File: src/rtl/i2c_master_seq.sv
// Byte sequencer for the I2C master bit FSM: host write buffer, SCL divider with
// mid-phase strobes, bit/byte serving to the FSM, and completion/NACK reporting.
module i2c_master_seq #(
  parameter int CLK_DIV = 250,
  parameter int DEPTH   = 4,
  parameter int PTR_W   = 2
) (
  input  logic             clock,
  input  logic             reset,
  input  logic             wr_valid,
  input  logic [7:0]       wr_data,
  output logic             wr_ready,
  input  logic             go,
  output logic             busy,
  output logic             done,
  output logic             nack,
  output logic [PTR_W:0]   sent,
  output logic             start,
  output logic             scl_clk,
  output logic             cl_low,
  output logic             cl_high,
  output logic             msg_bit,
  output logic             last_bit,
  output logic             last_msg,
  input  logic             inc_bit,
  input  logic             inc_msg,
  input  logic             reading_sda,
  input  logic             sda_in,
  input  logic             fsm_idle
);

  localparam int DIV_W = (CLK_DIV > 1) ? $clog2(CLK_DIV) : 1;
  localparam logic [DIV_W-1:0] DIV_MAX = DIV_W'(CLK_DIV - 1);
  localparam logic [DIV_W-1:0] DIV_MID = DIV_W'(CLK_DIV / 2 - 1);

  typedef enum logic [2:0] {
    ST_IDLE       = 3'd0,
    ST_ARM        = 3'd1,
    ST_WAIT_LEAVE = 3'd2,
    ST_RUN        = 3'd3,
    ST_DONE       = 3'd4
  } state_t;

  state_t             state_r, state_s;
  logic [7:0]         mem_r [DEPTH];
  logic [PTR_W:0]     count_r, count_s;
  logic [2:0]         bit_idx_r;
  logic [PTR_W-1:0]   msg_idx_r;
  logic [PTR_W:0]     sent_r;
  logic               nack_r, ack_pend_r, ack_sample_s, track_s;
  logic               wr_ready_r, busy_r, done_r, start_r;
  logic               div_en_r, div_en_s;
  logic [DIV_W-1:0]   div_cnt_r, div_cnt_s;
  logic               scl_r, scl_s, cl_low_r, cl_low_s, cl_high_r, cl_high_s;

  assign wr_ready = wr_ready_r;
  assign busy     = busy_r;
  assign done     = done_r;
  assign start    = start_r;
  assign nack     = nack_r;
  assign sent     = sent_r;
  assign scl_clk  = scl_r;
  assign cl_low   = cl_low_r;
  assign cl_high  = cl_high_r;

  assign msg_bit  = mem_r[msg_idx_r][3'd7 - bit_idx_r];
  assign last_bit = (bit_idx_r == 3'd7);
  assign last_msg = ({1'b0, msg_idx_r} == (count_r - (PTR_W+1)'(1)));

  assign track_s      = (state_r == ST_WAIT_LEAVE) || (state_r == ST_RUN);
  assign ack_sample_s = cl_high_r && reading_sda && ack_pend_r;

  // Controller next-state decode.
  always_comb begin
    state_s = state_r;
    case (state_r)
      ST_IDLE: begin
        if (go && (count_r != (PTR_W+1)'(0))) state_s = ST_ARM;
        else                                  state_s = ST_IDLE;
      end
      ST_ARM:  state_s = ST_WAIT_LEAVE;
      ST_WAIT_LEAVE: begin
        if (!fsm_idle) state_s = ST_RUN;
        else           state_s = ST_WAIT_LEAVE;
      end
      ST_RUN: begin
        if (fsm_idle) state_s = ST_DONE;
        else          state_s = ST_RUN;
      end
      ST_DONE: state_s = ST_IDLE;
      default: state_s = ST_IDLE;
    endcase
  end

  // Buffer fill level: grows on accepted writes, emptied when a transaction ends.
  always_comb begin
    count_s = count_r;
    case (state_r)
      ST_IDLE: begin
        if (wr_valid && wr_ready_r) count_s = count_r + (PTR_W+1)'(1);
        else                        count_s = count_r;
      end
      ST_DONE: count_s = (PTR_W+1)'(0);
      default: count_s = count_r;
    endcase
  end

  // SCL divider; a fresh enable always begins with a full high half-period.
  always_comb begin
    div_en_s  = div_en_r;
    div_cnt_s = DIV_W'(0);
    scl_s     = 1'b1;
    if (state_r == ST_ARM)       div_en_s = 1'b1;
    else if (state_r == ST_DONE) div_en_s = 1'b0;
    else                         div_en_s = div_en_r;
    if (div_en_s && div_en_r) begin
      if (div_cnt_r == DIV_MAX) begin
        div_cnt_s = DIV_W'(0);
        scl_s     = ~scl_r;
      end else begin
        div_cnt_s = div_cnt_r + DIV_W'(1);
        scl_s     = scl_r;
      end
    end else begin
      div_cnt_s = DIV_W'(0);
      scl_s     = 1'b1;
    end
    cl_high_s = div_en_s && (div_cnt_s == DIV_MID) && scl_s;
    cl_low_s  = div_en_s && (div_cnt_s == DIV_MID) && !scl_s;
  end

  // Controller state, host-facing flags and divider registers.
  always_ff @(posedge clock) begin
    if (reset) begin
      state_r    <= ST_IDLE;
      count_r    <= (PTR_W+1)'(0);
      wr_ready_r <= 1'b1;
      busy_r     <= 1'b0;
      done_r     <= 1'b0;
      start_r    <= 1'b0;
      div_en_r   <= 1'b0;
      div_cnt_r  <= DIV_W'(0);
      scl_r      <= 1'b1;
      cl_low_r   <= 1'b0;
      cl_high_r  <= 1'b0;
    end else begin
      state_r    <= state_s;
      count_r    <= count_s;
      wr_ready_r <= (state_s == ST_IDLE) && (count_s < (PTR_W+1)'(DEPTH));
      busy_r     <= (state_s != ST_IDLE);
      done_r     <= (state_s == ST_DONE);
      start_r    <= (state_s == ST_ARM);
      div_en_r   <= div_en_s;
      div_cnt_r  <= div_cnt_s;
      scl_r      <= scl_s;
      cl_low_r   <= cl_low_s;
      cl_high_r  <= cl_high_s;
    end
  end

  // Byte storage; only entries below count are ever presented.
  always_ff @(posedge clock) begin
    if (wr_valid && wr_ready_r && !reset) mem_r[count_r[PTR_W-1:0]] <= wr_data;
  end

  // Bit/byte pointers and ACK bookkeeping driven by the FSM strobes.
  always_ff @(posedge clock) begin
    if (reset) begin
      bit_idx_r  <= 3'd0;
      msg_idx_r  <= PTR_W'(0);
      sent_r     <= (PTR_W+1)'(0);
      nack_r     <= 1'b0;
      ack_pend_r <= 1'b0;
    end else if (state_r == ST_ARM) begin
      bit_idx_r  <= 3'd0;
      msg_idx_r  <= PTR_W'(0);
      sent_r     <= (PTR_W+1)'(0);
      nack_r     <= 1'b0;
      ack_pend_r <= 1'b0;
    end else begin
      if (track_s && inc_bit) bit_idx_r <= bit_idx_r + 3'd1;
      if (track_s && inc_msg) begin
        sent_r <= sent_r + (PTR_W+1)'(1);
        // Hold on the final byte so late strobes cannot step past the data.
        if ({1'b0, msg_idx_r} != (count_r - (PTR_W+1)'(1))) msg_idx_r <= msg_idx_r + PTR_W'(1);
      end
      if (track_s && inc_bit)  ack_pend_r <= 1'b1;
      else if (ack_sample_s)   ack_pend_r <= 1'b0;
      if (ack_sample_s && sda_in) nack_r <= 1'b1;
    end
  end

endmodule

File: config.mk
export PLATFORM = ihp-sg13g2
export DESIGN_NAME = i2c_master_seq
export DESIGN_NICKNAME = d
export VERILOG_FILES = /design/src/rtl/i2c_master_seq.sv
export SDC_FILE = /design/constraint.sdc
export NUM_CORES = 1
export LEC_CHECK = 0
export ABC_CLOCK_PERIOD_IN_PS = 2700
export BUFFER_PORTS_ARGS = -buffer_cell sg13g2_buf_2
export CORE_ASPECT_RATIO = 0.7
export CORE_UTILIZATION = 61
export DETAILED_ROUTE_END_ITERATION = 8
export PLACE_DENSITY = 0.85
export SKIP_LAST_GASP = 1
export SLEW_MARGIN = 15
export SYNTH_ARGS = -nofsm -noshare
export SYNTH_HDL_FRONTEND = slang
export SYNTH_SLANG_ARGS = --single-unit
File: constraint.sdc
create_clock -name clock -period 2.7 [get_ports clock]
set_input_delay 0.81 -clock clock [delete_from_list [all_inputs] [get_ports clock]]
set_output_delay 0.81 -clock clock [all_outputs]
set_load 0.01 [all_outputs]
-- After elaboration in Yosys (flattened, before gate mapping)
Memory sizes are Yosys's and may differ from the RTL's. A register that Yosys moved wholly into a read port is not among the register bits.
Index checks and enable logic that the tools add are counted.
- bitwise logic cells: 1
- reduce and logical (&&, ||, !) cells: 23
- add/sub/neg operators: 7
- multipliers: 0
- divide/modulo/power cells: 0
- shift-type cells: 0
- order comparisons: 2
- muxes and demuxes: 20
- equality and inequality tests: 11
- operators with widths (operator ; count):
    two-way mux 8 bit ; 2
    logical AND 1 bit ; 13
    case mux 3 bit (4 select lines) ; 1
    two-way mux 1 bit ; 11
    adder 3 x 1 -> 3 bit (second input constant) ; 3
    equality test 3 bit (second input constant) ; 3
    adder 8 x 1 -> 8 bit (second input constant) ; 1
    equality test 8 x 7 -> 1 bit (second input constant) ; 1
    equality test 8 bit (second input constant) ; 1
    equality test 3 x 1 -> 1 bit (second input constant) ; 2
    equality test 3 x 2 -> 1 bit (second input constant) ; 2
    logical NOT 3 bit ; 2
    two-way mux 3 bit ; 2
    case mux 3 bit (2 select lines) ; 1
    nonzero test 3 bit ; 2
    < comparator 3 x 4 -> 1 bit (second input constant) ; 1
    two-way mux 2 bit ; 2
    binary-select mux 1 bit (select 3 bit) ; 1
    equality test 2 x 3 -> 1 bit ; 1
    < comparator 3 bit (second input constant) ; 1
    != test 2 x 3 -> 1 bit ; 1
    subtractor 3 x 1 -> 3 bit (second input constant) ; 1
    subtractor 3 bit (first input constant) ; 1
    adder 2 x 1 -> 2 bit (second input constant) ; 1
    other kinds (6) ; 7
- memories: 1
- output and inout bits: 14
- flip-flop bits (word level): 32
- RAM bits: 32
- word-level logic and storage cells: 81
- input bits: 17
- ROM bits: 0
- latch bits: 0
- memory list (name ; depth ; width ; read ports ; clocked after Yosys merged registers in ; write ports ; RTL line ; source):
    mem_r ; 4 ; 8 ; 1 ; 1 ; 1 ; 45 ; logic [7:0] mem_r [DEPTH];

-- Longest topological paths before layout
Gate-level depths: netlist of the first run.
- word-level depth: 8
- gate-level depth with buffers: 6
- depth with buffers taken out: 5

-- Least setup slack after synthesis of the first run
OpenSTA, ideal clock, no wires.
- kind: register to output
- start point: register (tool-made name)
- end point: output port msg_bit
- cell stages (with the launch flop): 6
- required time: 1.890 ns
- setup slack: 1.023 ns
- path buffers: 1
- arrival: 0.867 ns
- cells stage by stage: dfrbpq_1 > buf_4 > mux4_1 > and3_1 > nor4_1 > a21oi_1
- RTL lines (item ; RTL line ; source):
    to (decl) ; 22 ; output logic msg_bit,

==> flow_summary.yaml, run 1 <==
die:
  ioPinCount: 31
  die_h_um: 116.0
  dieArea_um2: 17470
  coreArea_um2: 9145
  num_rows: 21
  die_w_um: 150.7
  initial_core_util: 0.6248
  num_tap_cells: 0
critical_path:
  required_ns: 1.89
  path_class: "register to output port"
  arrival_ns: 1.59
  startpoint_type: "register"
  path_buf_inv: 2
  rrSetupSlack_ns: 1.28
  path_delay_family: "buffers and inverters"
  rr_startpoint: "count_r[1]"
  path_max_fanout: 7
  endpoint_kind: "output port"
  slowest_stage: "dfrbpq_1"
  r2r_cells: 4
  max_stage_delay_ns: 0.30
  reg2reg_to: "mem_r[3][7]"
  crit_chain: "buf_1 -> mux4_1 -> and3_1 -> nor4_1 -> a21oi_1 -> buf_2"
timing:
  hold_violations: 0
  timing.final.crit_share: 0.8895
  finClkSkew_ns: 0.005228
  fmax_mhz: 416.4
  rsz0062_at_grt: "no"
  holdWs_ns: 0.2977
  fin_ws_ns: 0.2984
  tns_ns: 0
  setup_violations: 0
  tightest_slew_ns: 0.5524
  drv_fanout: 1
  slew_headroom: 0.7797
  slew_viol_final: 0
  min_period_ns: 2.402
grt:
  grt_pass1_wl_um: 14180
  antenna_found_initial: 0
  first_global_vias: 2407
  grt.overflow.total: 0
  grt_max_degree: 17
  grt_use_total: 0.07232
power:
  powerDensity_nw_per_um2: 384.8
  vdd_drop_max_uv: 5461
  power_uw: 2652
  leakage_uw: 0.1803
routing:
  wl_metal4_um: 108
  routed-via-count: 2226
  totalWireLength_um: 8870
  ant_nets: 0
  first_pass_iters: 4
  routedWlPerCell_um: 22.34
  drc: 0
  vias_per_cell: 5.607
  routed-wl-metal3_um: 4223
  first_iter_violations: 59
  wl_metal2_um: 4539
logic_synthesis:
  synth_most_common_cell: "dfrbpq_1"
  ys_top_cells_by_area: "dfrbpq_1 (56%), mux2_1 (12%), mux4_1 (4.0%)"
  ys_ff_latch: 65
  ys_seq_area_frac: 0.5573
  synthCells: 272
  yosys_warnings: 1
  synthFlopType: "dfrbpq_1"
  syn_avg_cell_area_um2: 21.01
  yosys-top-cells-count: "dfrbpq_1 (65), mux2_1 (37), nor2_1 (23)"
  synth_area_um2: 5714
  synth_largest_area_cell: "dfrbpq_1"
  yosysUniqueCellTypes: 36
  synth_top_area_frac: 0.5573
cts:
  numCtsBuffers: 17
  postCtsSetupRepairBufs: 0
  cts-resized-gates: 0
  cts_buffer_depth: 2
  clock_latency_ns: 0.33
  clk_pin_slew_ns: 0.03
  cts_tree: "done"
  h-tree-depth: 4
  cts_hold_buf: 0
  cts-root-buf: "buf_4"
  clkSinkCount: 65
status:
  outcome: "finished with violations"
  violations: "fanout limit"
worst_hold_path:
  hold_path.startpoint: "nack"
  whs_path_depth: 2
  holdCritPathClass: "register to register"
  holdPathEnd: "nack"
placement:
  hpwl_um: 6640
  io_buffers: 30
  gp_congestion: 0.4684
  dpl_worst_slack_ns: 0.6475
  dp.cells: 365
layout:
  fin_cells: 397
  diodes: 0
  final_layout_size_suffix_gt1_frac: 0.1436
  fin_nets: 401
  syn2layout_area_growth_pct: 20.61
flow_run:
  drv_cap: 0
placed cells by master, fill, tap and decap left out, types with 2 or more instances in the layout:
cell type | synthesis | layout
nand3b_1 | 3 | 3
buf_1 | 7 | 9
nor2_1 | 23 | 23
a21oi_1 | 15 | 15
o21ai_1 | 8 | 8
mux2_1 | 37 | 37
nor3_1 | 6 | 6
inv_1 | 11 | 26
buf_2 | 1 | 30
xor2_1 | 10 | 10
nand2b_1 | 6 | 6
nor4_2 | 2 | 2
a221oi_1 | 4 | 4
mux4_1 | 6 | 6
nor3_2 | 2 | 2
nor2b_1 | 7 | 7
tiehi | 1 | 65
nand2_1 | 9 | 9
nand2_2 | 4 | 4
nand4_1 | 8 | 8
and3_1 | 7 | 7
buf_8 | 1 | 16
nand3_1 | 9 | 9
xnor2_1 | 5 | 5
nor4_1 | 4 | 4
and2_1 | 2 | 2
dfrbpq_1 | 65 | 65
worst max-delay path by stage:
| stage | to | cells past startpoint |
|---|---|---|
| 2_1_floorplan | msg_bit | 5 |
| 3_3_place_gp | msg_bit | 6 |
| 3_5_place_dp | msg_bit | 6 |
| 4_1_cts | msg_bit | 6 |
| 5_1_grt | msg_bit | 6 |
| 6_report | msg_bit | 6 |
power breakdown:
| part | switching (uW) | internal, uW |
|---|---|---|
| Clock | 287 | 462 |
| Sequential | 76.3 | 1550 |
| Combinational | 107 | 165 |
| Total | 471 | 2180 |
registers in the layout, indices dropped and copies added, names as in the netlist, 2 cells and up, named ones only:
name and flops:
bit_idx_r 3, count_r 3, div_cnt_r 8, mem_r 32, msg_idx_r 2, sent 3, state_r 3
routing by layer:
layer / vias up / part of all wire / GRT usage
Metal2: 1001 / 0.51 / 0.1616
Metal1: 1198 / - / -
Metal3: 27 / 0.48 / 0.1301
Metal5: - / 0 / 0
Metal4: 0 / 0.012 / 0
worst reg2reg max path, stage delays in order (launching register included):
cell,delay (ns)
dfrbpq_1,0.23
buf_1,0.20
nand4_1,0.30
nor2_2,0.34
mux2_1,0.24
layout make-up:
cell class                      instances  area, um^2
Clock buffer                           17       391.9
Clock inverter                         15       81.65
Fill cell                             384        2253
Inverter                               11       59.88
Multi-Input combinational cell        185        2364
Sequential cell                        65        3184
Tie cell                               65       471.7
Timing Repair Buffer                   39       337.5
stage by stage:
stage                     instance area, um^2  utilization
after detailed placement                 6418       0.7018
after global routing                     6891       0.7536
after CTS                                6891       0.7536
final                                    6891       0.7536
after global placement                   6418       0.7018
after floorplan                          6178            -
cell families after synthesis:
kind of cell           Yosys count  synth area share
other                            1          0.001270
flip-flops                      65            0.5573
XOR/XNOR                        15           0.03811
AND/OR/NAND/NOR                 98            0.1674
multiplexers                    43            0.1575
AO/OA/AOI/OAI                   29           0.05080
buffers and inverters           21           0.02763
No activity file was read; power rests on OpenSTA's default activity.
==> run 2: changes to the inputs <==
Settings changed: GPL_TIMING_DRIVEN set to 0.
==> flow_summary.yaml, run 2 (synthesis gave the netlist of run 1 again) <==
layout:
  fin_nets: 411
  fin_cells: 407
  final_layout_size_suffix_gt1_frac: 0.1474
  diodes: 0
  largest_register_ffs: 32
  fillerInstances: 372
  syn2layout_area_growth_pct: 22.32
  layout_common_cells: "dfrbpq_1 (65), tiehi (65), mux2_1 (37), buf_2 (31), inv_1 (26)"
grt:
  grt_max_degree: 17
  grt.overflow.total: 0
  first_global_vias: 2405
  grt_pass1_wl_um: 14970
  grt_use_total: 0.07717
  antenna_found_initial: 0
routing:
  ant_nets: 0
  drc: 0
  routed-via-count: 2317
  first_iter_violations: 92
  first_pass_iters: 4
  totalWireLength_um: 9246
  vias_per_cell: 5.693
  routedWlPerCell_um: 22.72
critical_path:
  endpoint_kind: "output port"
  path_class: "register to output port"
  crit_chain: "buf_4 -> buf_1 -> mux4_1 -> and3_1 -> nor4_1 -> a21oi_1 -> buf_2"
  arrival_ns: 1.70
  path_delay_family: "buffers and inverters"
  slowest_stage: "mux4_1"
  rr_startpoint: "count_r[1]"
  path_max_fanout: 8
  max_stage_delay_ns: 0.34
  path_buf_inv: 3
  startpoint_type: "register"
  required_ns: 1.89
timing:
  slew_viol_final: 0
  timing.final.crit_share: 0.9290
  tns_ns: 0
  slew_headroom: 0.7724
  min_period_ns: 2.508
  setup_violations: 0
  drv_fanout: 1
  hold_violations: 0
  fmax_mhz: 398.7
  finClkSkew_ns: 0.001874
  rsz0062_at_grt: "no"
  tightest_slew_ns: 0.5708
placement:
  io_buffers: 30
  dp.cells: 375
  gp_congestion: 0.4708
  hpwl_um: 6848
cts:
  clkSinkCount: 65
  postCtsSetupRepairBufs: 0
  cts-root-buf: "buf_4"
  numCtsBuffers: 17
  cts-resized-gates: 0
  h-tree-depth: 4
  cts_hold_buf: 0
  cts_buffer_depth: 2
  clock_latency_ns: 0.33
  clk_pin_slew_ns: 0.03
  cts_tree: "done"
power:
  comb_power_share: 0.108
  seq_power_share: 0.611
  switching_share: 0.1785
  powerDensity_nw_per_um2: 380.8
  internal-power_uw: 2186
  vdd_drop_max_uv: 2401
  clkPwrFrac: 0.281
  leakage_uw: 0.1781
  p_switching_uw: 475.1
die:
  coreArea_um2: 9145
  ioPinCount: 31
  num_rows: 21
  num_tap_cells: 0
  die_h_um: 116.0
  die_w_um: 150.7
  initial_core_util: 0.6248
  dieArea_um2: 17470
worst_hold_path:
  holdCritPathClass: "register to register"
  hold_path.startpoint: "ack_pend_r"
status:
  outcome: "finished with violations"
  violations: "fanout limit"
flow_run:
  drv_cap: 0
==> run 2: cell type report <==
type                       instances  area (um^2)  share of cell area
sequential                        65         3184              0.4556
multi-input combinational        185         2364              0.3383
tie                               65        471.7             0.06750
clock buffer                      17        391.9             0.05607
timing repair buffer              39        337.5             0.04829
buffer                            10        97.98             0.01402
clock inverter                    15        81.65             0.01168
inverter                          11        59.88            0.008567
==> run 2: power groups by stage <==
stage / sequential [uW] / combinational [uW] / clock (uW)
finish: 1630 / 288 / 748
global route: 1640 / 314 / 804
global placement: 1630 / 270 / 0
floorplan: 1610 / 218 / 0
detailed placement: 1640 / 281 / 0
CTS: 1630 / 286 / 756
==> run 2: worst paths after layout <==
path	endpoint	slack (ns)	depth (start not counted)
worst max register to register	mem_r[0][7]	1.35	4
worst max-delay path	msg_bit	0.19	7
worst min-delay path	ack_pend_r	0.30	2
worst min register to register	ack_pend_r	0.30	2
==> run 2: routing by layer <==
| metal | global-route usage | wire length, um | up-vias |
|---|---|---|---|
| Metal5 | 0 | 0 | - |
| Metal4 | 0.001018 | 205 | 2 |
| Metal3 | 0.1340 | 4342 | 54 |
| Metal2 | 0.1774 | 4697 | 1036 |
| Metal1 | - | - | 1225 |
==> run 2: tightest hold or removal path, delay by kind of cell, from the launching register on <==
kind	cells	cell delay (ns)
simple gates	1	0.03
compound gates	1	0.05
flops	1	0.18
==> run 2: metrics by stage <==
step           setup slack, ns  area, um^2  total power, uW  hold slack, ns    util
3_3_place_gp            0.8327        6450             1898          0.2805  0.7054
4_1_cts                 0.1798        6989             2667          0.2986  0.7643
6_report                0.1917        6989             2661          0.2965  0.7643
5_1_grt                 0.1010        6989             2757          0.3271  0.7643
2_1_floorplan            1.023        6178             1828          0.2778       -
3_5_place_dp            0.5403        6516             1916          0.2899  0.7125
==> run 3: changes to the inputs <==
Settings changed: CORE_MARGIN set to 22.
==> flow_summary.yaml, run 3 (synthesis gave the netlist of run 1 again) <==
grt:
  grt_max_degree: 17
  grt_use_total: 0.06759
  first_global_vias: 2453
  antenna_found_initial: 0
  grt_pass1_wl_um: 15010
  grt.overflow.total: 0
timing:
  holdWs_ns: 0.3007
  finClkSkew_ns: 0.004502
  min_period_ns: 2.503
  drv_fanout: 1
  timing.final.crit_share: 0.9270
  tns_ns: 0
  fmax_mhz: 399.5
  hold_violations: 0
  rsz0062_at_grt: "no"
  slew_headroom: 0.7671
  tightest_slew_ns: 0.5841
  slew_viol_final: 0
  setup_violations: 0
power:
  power_uw: 2652
  seq_power_share: 0.612
  vdd_drop_max_uv: 5332
  comb_power_share: 0.108
  switching_share: 0.1755
  powerDensity_nw_per_um2: 379.4
  internal-power_uw: 2186
  p_switching_uw: 465.3
  clkPwrFrac: 0.281
  leakage_uw: 0.1781
critical_path:
  arrival_ns: 1.69
  required_ns: 1.89
  path_max_fanout: 8
  path_class: "register to output port"
  startpoint_type: "register"
  endpoint_kind: "output port"
placement:
  io_buffers: 30
  gp_congestion: 0.4898
  hpwl_um: 7007
die:
  dieArea_um2: 19950
  coreArea_um2: 9145
  num_rows: 21
  ioPinCount: 31
  initial_core_util: 0.6248
  num_tap_cells: 0
  die_h_um: 125.0
  die_w_um: 159.7
cts:
  clk_pin_slew_ns: 0.03
  cts-resized-gates: 0
  h-tree-depth: 4
  numCtsBuffers: 17
  cts_hold_buf: 0
  cts_buffer_depth: 2
  clkSinkCount: 65
  clock_latency_ns: 0.33
  cts_tree: "done"
  postCtsSetupRepairBufs: 0
  cts-root-buf: "buf_4"
layout:
  syn2layout_area_growth_pct: 22.32
  diodes: 0
  fillerInstances: 373
  final_layout_size_suffix_gt1_frac: 0.1474
  fin_util: 0.7643
  largest_register_ffs: 32
  layout_common_cells: "dfrbpq_1 (65), tiehi (65), mux2_1 (37), buf_2 (31), inv_1 (26)"
  fin_nets: 411
status:
  violations: "fanout limit"
  outcome: "finished with violations"
routing:
  totalWireLength_um: 9373
  drc: 0
  vias_per_cell: 5.604
  first_iter_violations: 67
  ant_nets: 0
  routed-via-count: 2281
  routedWlPerCell_um: 23.03
  first_pass_iters: 4
flow_run:
  drv_cap: 0
worst_hold_path:
  holdCritPathClass: "register to register"
run 3: routing by layer:
metal | routed length (um) | global-route usage
Metal4 | 133 | 0
Metal2 | 4787 | 0.1618
Metal3 | 4453 | 0.1143
Metal5 | 0 | 0
run 3: cell type report:
| type | instances | area, um^2 | area share |
|---|---|---|---|
| Buffer | 10 | 97.98 | 0.01402 |
| Clock buffer | 17 | 391.9 | 0.05607 |
| Clock inverter | 15 | 81.65 | 0.01168 |
| Inverter | 11 | 59.88 | 0.008567 |
| Multi-Input combinational cell | 185 | 2364 | 0.3383 |
| Sequential cell | 65 | 3184 | 0.4556 |
| Tie cell | 65 | 471.7 | 0.06750 |
| Timing Repair Buffer | 39 | 337.5 | 0.04829 |
run 3: power by group through the flow:
stage / registers, uW / logic, uW / clock network [uW]
after floorplan: 1610 / 218 / 0
after global placement: 1630 / 271 / 0
after detailed placement: 1640 / 282 / 0
after CTS: 1620 / 286 / 756
after global routing: 1640 / 317 / 798
final: 1620 / 285 / 744
run 3: stage by stage:
stage	setup slack (ns)	instances	instance area [um^2]
4_1_cts	0.1606	407	6989
3_3_place_gp	0.8226	366	6450
6_report	0.1971	407	6989
5_1_grt	0.05229	407	6989
2_1_floorplan	1.023	336	6178
3_5_place_dp	0.5385	375	6516
run 3: critical path, cell delays in order (launching register included):
cell	delay, ns
dfrbpq_1	0.17
buf_4	0.09
buf_1	0.30
mux4_1	0.33
and3_1	0.10
nor4_1	0.16
a21oi_1	0.10
buf_2	0.10
run 3: final timing paths:
| check | startpoint | to | slack, ns | cells past startpoint |
|---|---|---|---|---|
| min reg2reg | ack_pend_r | ack_pend_r | 0.30 | 2 |
| min | ack_pend_r | ack_pend_r | 0.30 | 2 |
| max reg2reg | count_r[1] | mem_r[0][1] | 1.34 | 4 |
| max | register | msg_bit | 0.20 | 7 |
